<file path="config.mk">
export PLATFORM = ihp-sg13g2
export DESIGN_NAME = muxn_pipe_alu
export DESIGN_NICKNAME = d
export VERILOG_FILES = /design/src/rtl/alu_pkg.sv /design/src/rtl/muxw2_1_alu.sv /design/src/rtl/muxn_pipe_alu.sv
export SDC_FILE = /design/constraint.sdc
export NUM_CORES = 1
export LEC_CHECK = 0
export BUFFER_PORTS_ARGS = -buffer_cell sg13g2_buf_2
export CAP_MARGIN = 10
export CELL_PAD_IN_SITES_DETAIL_PLACEMENT = 1
export CELL_PAD_IN_SITES_GLOBAL_PLACEMENT = 1
export CORE_ASPECT_RATIO = 1.25
export CORE_MARGIN = 24
export CORE_UTILIZATION = 31
export DETAILED_ROUTE_END_ITERATION = 10
export PLACE_DENSITY_LB_ADDON = 0.1
export REMOVE_ABC_BUFFERS = 1
export SKIP_LAST_GASP = 1
export SLEW_MARGIN = 10
export SYNTH_ARGS = -nofsm -noshare
export SYNTH_HDL_FRONTEND = slang
export SYNTH_SLANG_ARGS = --single-unit
</file>
<file path="constraint.sdc">
create_clock -name clk -period 0.8 [get_ports clk]
set_input_delay 0.16 -clock clk [delete_from_list [all_inputs] [get_ports clk]]
set_output_delay 0.16 -clock clk [all_outputs]
set_load 0.01 [all_outputs]
</file>
<file path="src/rtl/alu_pkg.sv">
// ---------------------------------------------------------------------------
// alu_pkg
// Shared definitions for the processor ALU datapath: opcode encodings plus
// the elaboration-time helpers used by the forwarding word selector
// (muxn_pipe_alu).
// ---------------------------------------------------------------------------
package alu_pkg;

    typedef enum logic [3:0] {
        ALU_ADD  = 4'd0,
        ALU_SUB  = 4'd1,
        ALU_AND  = 4'd2,
        ALU_OR   = 4'd3,
        ALU_XOR  = 4'd4,
        ALU_SLL  = 4'd5,
        ALU_SRL  = 4'd6,
        ALU_SRA  = 4'd7,
        ALU_SLT  = 4'd8,
        ALU_SLTU = 4'd9
    } alu_op_t;

    // Legal register-stage counts for the word selector: MIN..MAX inclusive.
    localparam int MUXN_LATENCY_MIN = 1;
    localparam int MUXN_LATENCY_MAX = 2;

    // Number of select bits resolved by the first stage of a two-stage
    // selector: ceil(selw/2).
    function automatic int muxn_k(input int selw);
        return (selw + 1) / 2;
    endfunction

    // Nodes needed at tree level lvl when the leaf level holds n words:
    // ceil(n / 2^lvl). Nodes past this count would only ever carry zero.
    function automatic int muxn_nodes(input int n, input int lvl);
        return (n + (1 << lvl) - 1) >> lvl;
    endfunction

endpackage

</file>
<file path="src/rtl/muxw2_1_alu.sv">
// ---------------------------------------------------------------------------
// muxw2_1_alu
// Combinational W-bit 2:1 word mux; the building block of both selector
// tree stages in muxn_pipe_alu.
//   i_a   : word chosen when i_sel = 0
//   i_b   : word chosen when i_sel = 1
//   i_sel : select
//   o_y   : selected word
// ---------------------------------------------------------------------------
module muxw2_1_alu
    import alu_pkg::*;
#(
    parameter int W = 64
) (
    input  logic [W-1:0] i_a,
    input  logic [W-1:0] i_b,
    input  logic         i_sel,
    output logic [W-1:0] o_y
);

    assign o_y = i_sel ? i_b : i_a;

endmodule

</file>
<file path="src/rtl/muxn_pipe_alu.sv">
// ---------------------------------------------------------------------------
// muxn_pipe_alu
// N-way, W-bit pipelined word selector feeding the ALU operand latch.
// Built as a tree of 2:1 word muxes with one or two register stages.
// Carries a valid bit with the data, honours stall/flush, and flags selects
// that fall outside the N populated inputs.
//
// Ports
//   clk       : rising-edge clock
//   reset     : synchronous, active-high; beats every other input
//   in_valid  : sel/data this cycle describe a real operation
//   sel       : index of the word to select (SELW bits)
//   data      : flattened inputs, word k = data[k*W +: W]
//   stall     : hold every register; the presented op is not accepted
//   flush     : clear all valid bits and sel_err; beats stall
//   out_valid : out carries a completed selection
//   out       : selected word (holds the last valid result otherwise)
//   sel_err   : with out_valid, the selection had sel >= N (out is 0)
// ---------------------------------------------------------------------------
module muxn_pipe_alu
    import alu_pkg::*;
#(
    parameter  int W       = 64,
    parameter  int N       = 4,
    parameter  int LATENCY = 1,
    localparam int SELW    = $clog2(N)
) (
    input  logic            clk,
    input  logic            reset,
    input  logic            in_valid,
    input  logic [SELW-1:0] sel,
    input  logic [N*W-1:0]  data,
    input  logic            stall,
    input  logic            flush,
    output logic            out_valid,
    output logic [W-1:0]    out,
    output logic            sel_err
);

    // Anything outside MIN..MAX is clamped so elaboration stays well defined.
    localparam int  LAT_EFF   = (LATENCY >= MUXN_LATENCY_MAX) ? MUXN_LATENCY_MAX
                                                              : MUXN_LATENCY_MIN;
    localparam bit  TWO_STAGE = (LAT_EFF == MUXN_LATENCY_MAX);
    // Depth of the input-side tree: all select bits for one stage, the low
    // half for two stages.
    localparam int  K         = TWO_STAGE ? muxn_k(SELW) : SELW;
    localparam logic [SELW:0] N_LIMIT = (SELW + 1)'(N);

    genvar gi, gk;

    logic w_sel_oor;
    assign w_sel_oor = ({1'b0, sel} >= N_LIMIT);

    // -----------------------------------------------------------------------
    // Input-side tree. Level 0 holds the N input words; level gi reduces
    // pairs using sel[gi-1]. A node whose right child does not exist takes 0
    // there, so an out-of-range sel walks into a zero and the selected word
    // is 0 without any extra gating.
    // -----------------------------------------------------------------------
    for (gi = 0; gi <= K; gi++) begin : g_lo
        localparam int CNT = muxn_nodes(N, gi);
        logic [W-1:0] w_node [CNT];

        if (gi == 0) begin : g_leaf
            for (gk = 0; gk < N; gk++) begin : g_w
                assign w_node[gk] = data[gk*W +: W];
            end
        end else begin : g_lvl
            localparam int PCNT = muxn_nodes(N, gi - 1);
            for (gk = 0; gk < CNT; gk++) begin : g_m
                if (2*gk + 1 < PCNT) begin : g_pair
                    muxw2_1_alu #(.W(W)) u_mux (
                        .i_a   (g_lo[gi-1].w_node[2*gk]),
                        .i_b   (g_lo[gi-1].w_node[2*gk+1]),
                        .i_sel (sel[gi-1]),
                        .o_y   (w_node[gk])
                    );
                end else begin : g_half
                    muxw2_1_alu #(.W(W)) u_mux (
                        .i_a   (g_lo[gi-1].w_node[2*gk]),
                        .i_b   ('0),
                        .i_sel (sel[gi-1]),
                        .o_y   (w_node[gk])
                    );
                end
            end
        end
    end

    // Result presented to the output register, with its valid and range flag.
    logic [W-1:0] w_res;
    logic         w_res_valid;
    logic         w_res_err;

    if (!TWO_STAGE) begin : g_one
        assign w_res       = g_lo[K].w_node[0];
        assign w_res_valid = in_valid;
        assign w_res_err   = w_sel_oor;
    end else begin : g_two
        localparam int NG = muxn_nodes(N, K);   // group words kept in stage 1
        localparam int DU = SELW - K;           // select bits left for stage 2

        logic [W-1:0] r_grp [NG];
        logic         r_s1_valid;
        logic         r_s1_err;

        always_ff @(posedge clk) begin
            if (reset) begin
                r_s1_valid <= 1'b0;
                r_s1_err   <= 1'b0;
                for (int j = 0; j < NG; j++) begin
                    r_grp[j] <= '0;
                end
            end else if (flush) begin
                r_s1_valid <= 1'b0;
                r_s1_err   <= 1'b0;
            end else if (!stall) begin
                r_s1_valid <= in_valid;
                r_s1_err   <= in_valid & w_sel_oor;
                // Group words only move with a real op; bubbles leave them.
                if (in_valid) begin
                    for (int j = 0; j < NG; j++) begin
                        r_grp[j] <= g_lo[K].w_node[j];
                    end
                end
            end
        end

        assign w_res_valid = r_s1_valid;
        assign w_res_err   = r_s1_err;

        if (DU > 0) begin : g_hi
            logic [DU-1:0] r_sel_hi;

            always_ff @(posedge clk) begin
                if (reset) begin
                    r_sel_hi <= '0;
                end else if (!flush && !stall && in_valid) begin
                    r_sel_hi <= sel[SELW-1:K];
                end
            end

            // Stage-2 tree over the registered group words; missing groups
            // read as zero, same as in the input-side tree.
            for (gi = 0; gi <= DU; gi++) begin : g_up
                localparam int CNT = muxn_nodes(NG, gi);
                logic [W-1:0] w_node [CNT];

                if (gi == 0) begin : g_leaf
                    for (gk = 0; gk < NG; gk++) begin : g_w
                        assign w_node[gk] = r_grp[gk];
                    end
                end else begin : g_lvl
                    localparam int PCNT = muxn_nodes(NG, gi - 1);
                    for (gk = 0; gk < CNT; gk++) begin : g_m
                        if (2*gk + 1 < PCNT) begin : g_pair
                            muxw2_1_alu #(.W(W)) u_mux (
                                .i_a   (g_up[gi-1].w_node[2*gk]),
                                .i_b   (g_up[gi-1].w_node[2*gk+1]),
                                .i_sel (r_sel_hi[gi-1]),
                                .o_y   (w_node[gk])
                            );
                        end else begin : g_half
                            muxw2_1_alu #(.W(W)) u_mux (
                                .i_a   (g_up[gi-1].w_node[2*gk]),
                                .i_b   ('0),
                                .i_sel (r_sel_hi[gi-1]),
                                .o_y   (w_node[gk])
                            );
                        end
                    end
                end
            end

            assign w_res = g_up[DU].w_node[0];
        end else begin : g_nohi
            // N = 2: stage 1 already resolved the whole select.
            assign w_res = r_grp[0];
        end
    end

    // -----------------------------------------------------------------------
    // Output register
    // -----------------------------------------------------------------------
    logic [W-1:0] r_out;
    logic         r_out_valid;
    logic         r_sel_err;

    always_ff @(posedge clk) begin
        if (reset) begin
            r_out       <= '0;
            r_out_valid <= 1'b0;
            r_sel_err   <= 1'b0;
        end else if (flush) begin
            r_out_valid <= 1'b0;
            r_sel_err   <= 1'b0;
        end else if (!stall) begin
            r_out_valid <= w_res_valid;
            r_sel_err   <= w_res_valid & w_res_err;
            if (w_res_valid) begin
                r_out <= w_res;
            end
        end
    end

    assign out       = r_out;
    assign out_valid = r_out_valid;
    assign sel_err   = r_sel_err;

endmodule

</file>
After elaboration in Yosys (flattened, before gate mapping)
Index checks and enable logic that the tools add are counted.
{"block": "totals", "register_bits": 65, "in_bits": 263, "out_inout_bits": 66, "wordCells": 9}
{"block": "classes", "n_mux": 3, "bitwise_logic": 2, "reduce_logical": 2}
{"op": "2-to-1 mux 64 bit", "n": 3}
{"op": "AND reduction 3 bit", "n": 1}
{"op": "inverter 1 bit", "n": 2}
{"op": "OR reduction 2 bit", "n": 1}

Logic depth before layout (Yosys ltp)
Gate-level depths: netlist (run 1).
{"block": "logic_depth", "word_depth": 2, "mapped_depth": 5, "ltp_nobuf": 3}

Cells and area by module
From an unflattened synthesis (run 1), not the netlist that was laid out.
{"block": "unflattened", "hier_cells": 499, "hier_area_um2": 10447.3}
{"module": "muxn_pipe_alu", "n_inst": 1, "cells_each": 286, "area_per_inst_um2": 5989.3, "seq_area_each_um2": 3184.3}
{"module": "muxw2_1_alu", "n_inst": 3, "cells_each": 71, "area_per_inst_um2": 1486.0, "seq_area_each_um2": 0.0}

Worst setup path after synthesis (run 1)
No wires, ideal clock.
{"block": "synth_timing", "path_type": "input to register", "from": "input port in_valid", "to": "register r_out[0] (netlist: out[0])", "setup_time_ns": 0.126, "t_arrival_ns": 0.640, "t_required_ns": 0.674, "slack_ns": 0.034, "path_stages": 5, "n_path_buf": 2, "path_cell_list": "nor2b_2 > a21o_2 > buf_16 > buf_16 > o21ai_1"}
{"block": "synth_via", "elab_chain_len": 1}
{"item": "start: declaration", "line": "muxn_pipe_alu.sv:30", "source": "input logic in_valid,"}
{"item": "AND reduction 3 bit (no line)"}
{"item": "end signal: assignment", "line": "muxn_pipe_alu.sv:201", "source": "r_out <= w_res;"}
{"item": "end: declaration", "line": "muxn_pipe_alu.sv:185", "source": "logic [W-1:0] r_out;"}
No other way between the ends.
A chain may end at the register's enable or synchronous reset.

Worst setup path in the final report (run 1)
{"block": "layout_timing", "from": "register r_out[2] (netlist: out[2])", "to": "output port out[2]"}
{"item": "end: declaration", "line": "muxn_pipe_alu.sv:36", "source": "output logic [W-1:0] out,"}
No word-level cell between the ends.

==> flow_summary.ini, run 1 <==
[run_status]
status = finished with violations
violations = fanout limit

[clock_network]
clockBufferDepth = 2
cts_made_buffers = 17
cts_tree = built
clock_latency_ns = 0.29
cts_post_setup_buffers_inserted = 0
cts_htree_levels = 4
cts_root_buf = buf_8
path_clk_slew_ns = 0.03
numClockSinks = 65

[cells_and_area]
multi_input_area_mm2 = 0.00366
stdcell_count = 823
final_util_pct = 49.0
nFillCells = 1775
final-seq-area_mm2 = 0.00319
syn2layout_area_growth_pct = 54.2
diodes = 0
fin_nets = 1073
layout-drive-gt1-share_pct = 49.1

[sta]
period_needed_ns = 0.750
maxSlewHeadroom_pct = 93.1
report.final.hold_viol_count = 0
finalMaxSlewViolations = 0
holdWs_ns = 0.138
skew_ns = 0
drv_fanout = 1
period_share_pct = 93.7
tns_ns = 0
worst_pin_slew_ns = 0.173
fmax_mhz = 1330
setup_violations = 0
rsz0062_at_grt = false

[power]
ir_drop_v = 0.00889
p_leak_nw = 850
cellPowerDensity_mw_per_mm2 = 828
p_total_mw = 10.5

[placement]
post-dp-hpwl_um = 24800
routabilityCongestion = 0.596
place_inst = 791
portBuffers = 327

[global_route]
antenna_found_initial = 0
grt_max_degree = 17
grtUsagemetal4_pct = 0
grt_usage_pct = 8.23
grt_first_pass_wirelength_um = 38900
grt_pass1_vias = 4817
grtUsagemetal3_pct = 12.6
grt-busiest-layer = Metal2
metal2_usage_pct = 21.3
gr-total-overflow = 0

[floorplanning]
start_util_pct = 31.8
coreArea_mm2 = 0.0258
io-pin-count = 329
die_height_um = 230
die_w_um = 194
dieArea_mm2 = 0.0445
tap_cells = 0
row_count = 47

[logic_synthesis]
avgSynthCellArea_um2 = 22.5
synth.distinct_cells = 16
synth_cells = 365
yosysWarnings = 1
netlist_area_mm2 = 0.00822
ys_seq_elements = 65
yosysSeqAreaShare_pct = 38.7

[detailed_routing]
ant_nets = 0
routed_wl_um = 28000
via_per_inst = 5.10
vias = 4199
dr.pass1.iters = 4
drc = 0
wl_per_cell_um = 34.0
drt-initial-drc-count = 191

[critical_path]
startpoint_type = flop
worst-path-buf-inv = 1
crit_arrival_ns = 0.59
max_stage_delay_ns = 0.19
endpoint_kind = output port
cp_cell_sequence = buf_2
required_ns = 0.64
critical-path-top-delay-family = flip-flops
path_max_fanout = 2
critPathKind = flop to output port
crit_slowest_cell = dfrbpq_1

[run]
maxCapViolCount = 0

[min_path]
hp-class = input pin to flop
==> area by class of cell <==
cell class	count	area share, %
timing repair buffer	398	32.9
clock buffer	17	5.91
multi-input combinational	197	28.9
inverter	65	2.79
clock inverter	15	0.644
tie	66	3.78
sequential	65	25.2
==> repair_timing <==
action | 4_1_cts | 5_1_grt
setup endpoints to repair | 0 | 2
resized for setup | 0 | 3
hold buffers | 0 | 0
==> path summary, 6_finish.rpt <==
kind           start   endpoint  slack (ns)  cells after the start
max reg2reg  out[13]    out[13]        0.33                      2
max           out[2]     out[2]        0.05                      1
min            stall  out_valid        0.14                      4
min reg2reg  out[37]    out[37]        0.30                      2
==> flip-flops by register name, summed over array words and instances, names as in the netlist <==
register and flops:
out 64, out_valid 1
==> cell families (layout without fill, tap and decap cells) <==
logic type | count (synthesis) | after routing | synth area share [%]
buffers and inverters | 101 | 495 | 16.6
AND/OR/NAND/NOR | 67 | 67 | 7.46
AO/OA/AOI/OAI | 66 | 66 | 7.35
flip-flops | 65 | 65 | 38.7
multiplexers | 64 | 64 | 29.7
other | 2 | 66 | 0.177
==> worst reg2reg max path, stage by stage (launching register included) <==
cell      delay, ns
dfrbpq_1       0.19
inv_1          0.05
o21ai_1        0.10
==> report_power, final <==
part | internal (mW) | total, mW | switching [mW]
Clock | 3.04 | 4.29 | 1.24
Combinational | 0.997 | 1.60 | 0.603
Sequential | 4.57 | 4.60 | 0.0390
Total | 8.61 | 10.5 | 1.89
==> stage by stage <==
stage | cell area [um2] | setup slack (ns)
after global placement | 11800 | -0.157
final | 12700 | 0.0501
after floorplan | 7670 | -0.826
after detailed placement | 11800 | -0.193
after global routing | 12700 | 0.000378
after CTS | 12700 | 0.0204
==> cell usage after synthesis <==
master	instances	area, um2
o21ai_1	64	581
a21oi_1	1	9.07
tiehi	1	7.26
nor2b_2	1	12.7
mux4_1	64	2440
buf_1	1	7.26
nor2b_1	1	9.07
buf_16	14	635
nand3_1	64	581
buf_8	7	165
dfrbpq_1	65	3180
a21o_2	1	14.5
nor2_2	1	10.9
buf_4	14	203
inv_1	65	354
tielo	1	7.26
==> cell usage in the layout, fill, tap and decap left out <==
cell type / instances
buf_4: 15
nand3_1: 64
buf_2: 340
dfrbpq_1: 63
buf_8: 23
nor2b_1: 1
o21ai_1: 64
tiehi: 65
mux4_1: 64
nor2_2: 1
buf_16: 21
nor2b_2: 1
tielo: 1
buf_1: 16
inv_1: 80
a21o_2: 1
dfrbpq_2: 2
a21oi_1: 1
==> routing by layer <==
layer	vias to the layer above	wire (um)
Metal3	43	12100
Metal4	0	370
Metal1	2292	-
Metal5	-	0
Metal2	1864	15500
Note: power is estimated with default switching activity, not from simulation.
==> run 2: changes to the inputs <==
--- a/config.mk
+++ b/config.mk
@@ -7,7 +7,7 @@
 export LEC_CHECK = 0
 export BUFFER_PORTS_ARGS = -buffer_cell sg13g2_buf_2
 export CAP_MARGIN = 10
-export CELL_PAD_IN_SITES_DETAIL_PLACEMENT = 1
+export CELL_PAD_IN_SITES_DETAIL_PLACEMENT = 0
 export CELL_PAD_IN_SITES_GLOBAL_PLACEMENT = 1
 export CORE_ASPECT_RATIO = 1.25
 export CORE_MARGIN = 24
==> run 2 against run 1 <==
The run still ends with fanout limit unresolved. Via count decreased by 1.7%. Setup slack improved by 0.0072 ns. Cell count is the same. Die area unchanged. Final area hardly changed. Routed wire length down 5.1%. Non-clock buffer count unchanged. Sequential power about the same. Critical path depth is the same. Power is 0.24% lower. Count of clock-buffer cells in the layout unchanged. Highest routed layer unchanged.
==> flow_summary.ini, run 2 (synthesized netlist as in run 1, its figures left out) <==
[run_status]
status = finished with violations
violations = fanout limit

[cells_and_area]
syn2layout_area_growth_pct = 54.2
layout_commonest_cell = buf_2
final_cell_mix = buf_2, inv_1, tiehi
fin_area_mm2 = 0.0127
largest_reg_flops = 64
fin_nets = 1073
layout-drive-gt1-share_pct = 49.0
diodes = 0
nFillCells = 1545
final_util_pct = 49.0

[power]
seqPwrFrac_pct = 44.0
internal-power_mw = 8.61
p_sw_share_pct = 17.8
p_leak_nw = 921
combPwrFrac_pct = 15.2
cellPowerDensity_mw_per_mm2 = 826
clockPowerShare_pct = 40.9
ir_drop_v = 0.0271
switching_power_mw = 1.86

[sta]
holdWs_ns = 0.137
period_share_pct = 92.8
maxSlewHeadroom_pct = 93.2
finalMaxSlewViolations = 0
skew_ns = 0
drv_fanout = 1
period_needed_ns = 0.743
worst_pin_slew_ns = 0.171
rsz0062_at_grt = false
setup_violations = 0
report.final.hold_viol_count = 0
fmax_mhz = 1350

[detailed_routing]
wl_metal3_um = 12000
wl_per_cell_um = 32.3
drt-initial-drc-count = 142
drc = 0
dr_wl_metal4_um = 281
routed_wl_um = 26600
ant_nets = 0
vias = 4126
via_per_inst = 5.01
wl_metal2_um = 14200
dr.pass1.iters = 4

[critical_path]
worst-path-buf-inv = 1
startpoint_type = flop
endpoint_kind = output port
max_stage_delay_ns = 0.19
required_ns = 0.64
crit_slowest_cell = dfrbpq_1
path_max_fanout = 2
critPathKind = flop to output port
cp_cell_sequence = buf_2
critical-path-top-delay-family = flip-flops
crit_arrival_ns = 0.58

[clock_network]
cts_tree = built
cts_made_buffers = 17
postCtsResizedCells = 0
clock_latency_ns = 0.29
cts_htree_levels = 4
cts_post_setup_buffers_inserted = 0
path_clk_slew_ns = 0.03
cts_root_buf = buf_8
ctsHoldBuffers = 0
numClockSinks = 65
clockBufferDepth = 2

[global_route]
antenna_found_initial = 0
gr-total-overflow = 0
grt_pass1_vias = 4742
grt_max_degree = 17
grt_usage_pct = 7.80
grt_first_pass_wirelength_um = 36800

[floorplanning]
start_util_pct = 31.8
row_count = 47
tap_cells = 0
die_w_um = 194
dieArea_mm2 = 0.0445
die_height_um = 230
io-pin-count = 329
coreArea_mm2 = 0.0258

[placement]
portBuffers = 327
post-dp-hpwl_um = 23400
routabilityCongestion = 0.596
postPlaceCellArea_mm2 = 0.0118

[run]
maxCapViolCount = 0

[min_path]
hp-class = input pin to flop
==> run 2: power by group through the flow <==
| stage | combinational (mW) | clock, mW | sequential (mW) |
|---|---|---|---|
| after floorplan | 0.553 | 0 | 4.66 |
| after global placement | 1.58 | 0 | 4.64 |
| after detailed placement | 1.59 | 0 | 4.64 |
| after CTS | 1.60 | 4.38 | 4.60 |
| after global routing | 1.71 | 4.53 | 4.61 |
| final | 1.59 | 4.28 | 4.60 |
==> run 2: final timing paths <==
kind	to	slack [ns]	cells after the start	from
setup / recovery	out[11]	0.06	1	out[11]
hold / removal	out_valid	0.14	4	stall
setup reg to reg	out[13]	0.35	2	out[13]
hold reg to reg	out[62]	0.29	2	out[62]
==> run 2: layout make-up <==
type	count	area (um2)	area share (%)
Timing Repair Buffer	398	4160	32.9
Clock buffer	17	749	5.91
Sequential cell	65	3190	25.1
Multi-Input combinational cell	197	3660	28.9
Inverter	65	354	2.79
Tie cell	66	479	3.78
Clock inverter	15	81.6	0.644
==> run 2: stage by stage <==
step                      cells  TNS [ns]  power, mW  worst slack [ns]
after floorplan             393    -53.21       5.21            -0.826
after global placement      791     -8.12       6.22            -0.157
after detailed placement    791     -9.23       6.23            -0.184
after CTS                   823         0       10.6           0.00657
after global routing        823         0       10.9           0.00122
final                       823         0       10.5            0.0574
==> run 2: per-layer routing <==
layer	vias to the layer above	GRT usage, %	part of all wire (%)
Metal1	2294	-	-
Metal2	1802	19.4	54
Metal3	30	12.5	45
Metal4	0	0	1.1
Metal5	-	0	0
==> run 3: changes to the inputs <==
--- a/config.mk
+++ b/config.mk
@@ -11,7 +11,7 @@
 export CELL_PAD_IN_SITES_GLOBAL_PLACEMENT = 1
 export CORE_ASPECT_RATIO = 1.25
 export CORE_MARGIN = 24
-export CORE_UTILIZATION = 31
+export CORE_UTILIZATION = 37
 export DETAILED_ROUTE_END_ITERATION = 10
 export PLACE_DENSITY_LB_ADDON = 0.1
 export REMOVE_ABC_BUFFERS = 1
==> constraint.sdc (replaced) <==
create_clock -name clk -period 0.9 [get_ports clk]
set_input_delay 0.18 -clock clk [delete_from_list [all_inputs] [get_ports clk]]
set_output_delay 0.18 -clock clk [all_outputs]
set_load 0.01 [all_outputs]
==> run 3 against run 2 <==
The flow still finishes with violations (fanout limit). Cell count shrank 0.24%. Critical path depth unchanged. Via count is 0.27% higher. Highest routed layer unchanged. Non-clock buffer count decreased by 2. Global-route usage rose by 0.83 points. Sequential share of layout area increased by 0.11 points. Die area fell by 13%. Final area is 0.50% lower. Routed wire length fell by 3.9%. Clock skew did not move. Largest power group unchanged. Largest cell class unchanged. Sequential power shrank 11%.
==> flow_summary.ini, run 3 (synthesized netlist as in run 1, its figures left out) <==
[cells_and_area]
diodes = 0
final_util_pct = 58.3
layout-drive-gt1-share_pct = 48.4
layout_commonest_cell = buf_2
fin_area_mm2 = 0.0126
largest_reg_flops = 64
nFillCells = 1184
multi_input_area_mm2 = 0.00366
syn2layout_area_growth_pct = 53.4
final-seq-area_mm2 = 0.00318
final_cell_mix = buf_2, inv_1, dfrbpq_1, tiehi
fin_nets = 1071

[clock_network]
numClockSinks = 65
clockBufferDepth = 2
clock_latency_ns = 0.28
postCtsResizedCells = 0
cts_root_buf = buf_8
ctsHoldBuffers = 0
cts_tree = built
path_clk_slew_ns = 0.03
cts_made_buffers = 17
cts_htree_levels = 4
cts_post_setup_buffers_inserted = 0

[sta]
report.final.hold_viol_count = 0
skew_ns = 0
period_share_pct = 84.4
fmax_mhz = 1320
tns_ns = 0
drv_fanout = 1
finalMaxSlewViolations = 0
setup_violations = 0
period_needed_ns = 0.759
maxSlewHeadroom_pct = 91.9
worst_pin_slew_ns = 0.203
rsz0062_at_grt = false
final.setup.worst_slack_ns = 0.141

[detailed_routing]
dr.pass1.iters = 4
drt-initial-drc-count = 167
vias = 4137
ant_nets = 0
wl_metal3_um = 11400
via_per_inst = 5.04
wl_metal2_um = 13600
routed_wl_um = 25500
drc = 0
dr_wl_metal4_um = 579
wl_per_cell_um = 31.1

[critical_path]
cp_cell_sequence = buf_2
r2r-start = out[16]
startpoint_type = flop
crit_slowest_cell = dfrbpq_1
path_max_fanout = 2
critPathLaunch = out[58]
worst-path-buf-inv = 1
critPathKind = flop to output port
crit_arrival_ns = 0.58
critical-path-top-delay-family = flip-flops
required_ns = 0.72
endpoint_kind = output port
max_stage_delay_ns = 0.19

[global_route]
grt_first_pass_wirelength_um = 36000
grt_max_degree = 17
gr-total-overflow = 0
grt_pass1_vias = 4632
antenna_found_initial = 0
grt_usage_pct = 8.63

[floorplanning]
row_count = 43
coreArea_mm2 = 0.0216
tap_cells = 0
start_util_pct = 38.0
die_w_um = 181
io-pin-count = 329
dieArea_mm2 = 0.0389
die_height_um = 215

[run_status]
violations = fanout limit
status = finished with violations

[min_path]
hp-class = input pin to flop
min_from = stall

[run]
maxCapViolCount = 0

[placement]
routabilityCongestion = 0.608
postPlaceCellArea_mm2 = 0.0118
portBuffers = 327
post-dp-hpwl_um = 22600
pre_cts_slack_ns = -0.0824

[power]
cellPowerDensity_mw_per_mm2 = 736
ir_drop_v = 0.00725
p_total_mw = 9.27
p_leak_nw = 664
run 3: cell count changes in the layout (fill, tap and decap cells not counted):
cell,change
buf_4,-7
buf_8,+5
dfrbpq_2,-1
buf_16,-2
buf_2,-1
buf_1,+3
dfrbpq_1,+1
run 3: per-stage QoR:
stage | cells | hold WS (ns)
after floorplan | 393 | 0.302
after global placement | 789 | 0.286
after detailed placement | 789 | 0.288
after CTS | 821 | 0.142
after global routing | 821 | 0.147
final | 821 | 0.159
run 3: final cells by class:
cell class / count / share of cell area, %
sequential: 65 / 25.3
inverter: 65 / 2.81
tie: 66 / 3.80
timing repair buffer: 396 / 32.5
clock inverter: 15 / 0.648
clock buffer: 17 / 5.94
multi-input combinational: 197 / 29.0
run 3: tightest hold or removal path, stage by stage:
cell	delay [ns]
buf_2	0.07
buf_1	0.06
a21oi_1	0.07
nor2b_1	0.03
run 3: final timing paths:
check / end / slack [ns] / cells after the start
min reg2reg: out[61] / 0.29 / 2
min: out_valid / 0.16 / 4
max reg2reg: out[16] / 0.45 / 2
max: out[58] / 0.14 / 1
run 3: where the power goes:
group | switching, mW | internal [mW]
Combinational | 0.519 | 0.879
Clock | 1.08 | 2.70
Sequential | 0.0332 | 4.06
run 3: per-layer routing:
metal	track usage, %	part of all wire [%]	up-vias
Metal5	0	0	-
Metal4	0.105	2.3	0
Metal3	13.7	45	51
Metal2	21.7	53	1793
Metal1	-	-	2293
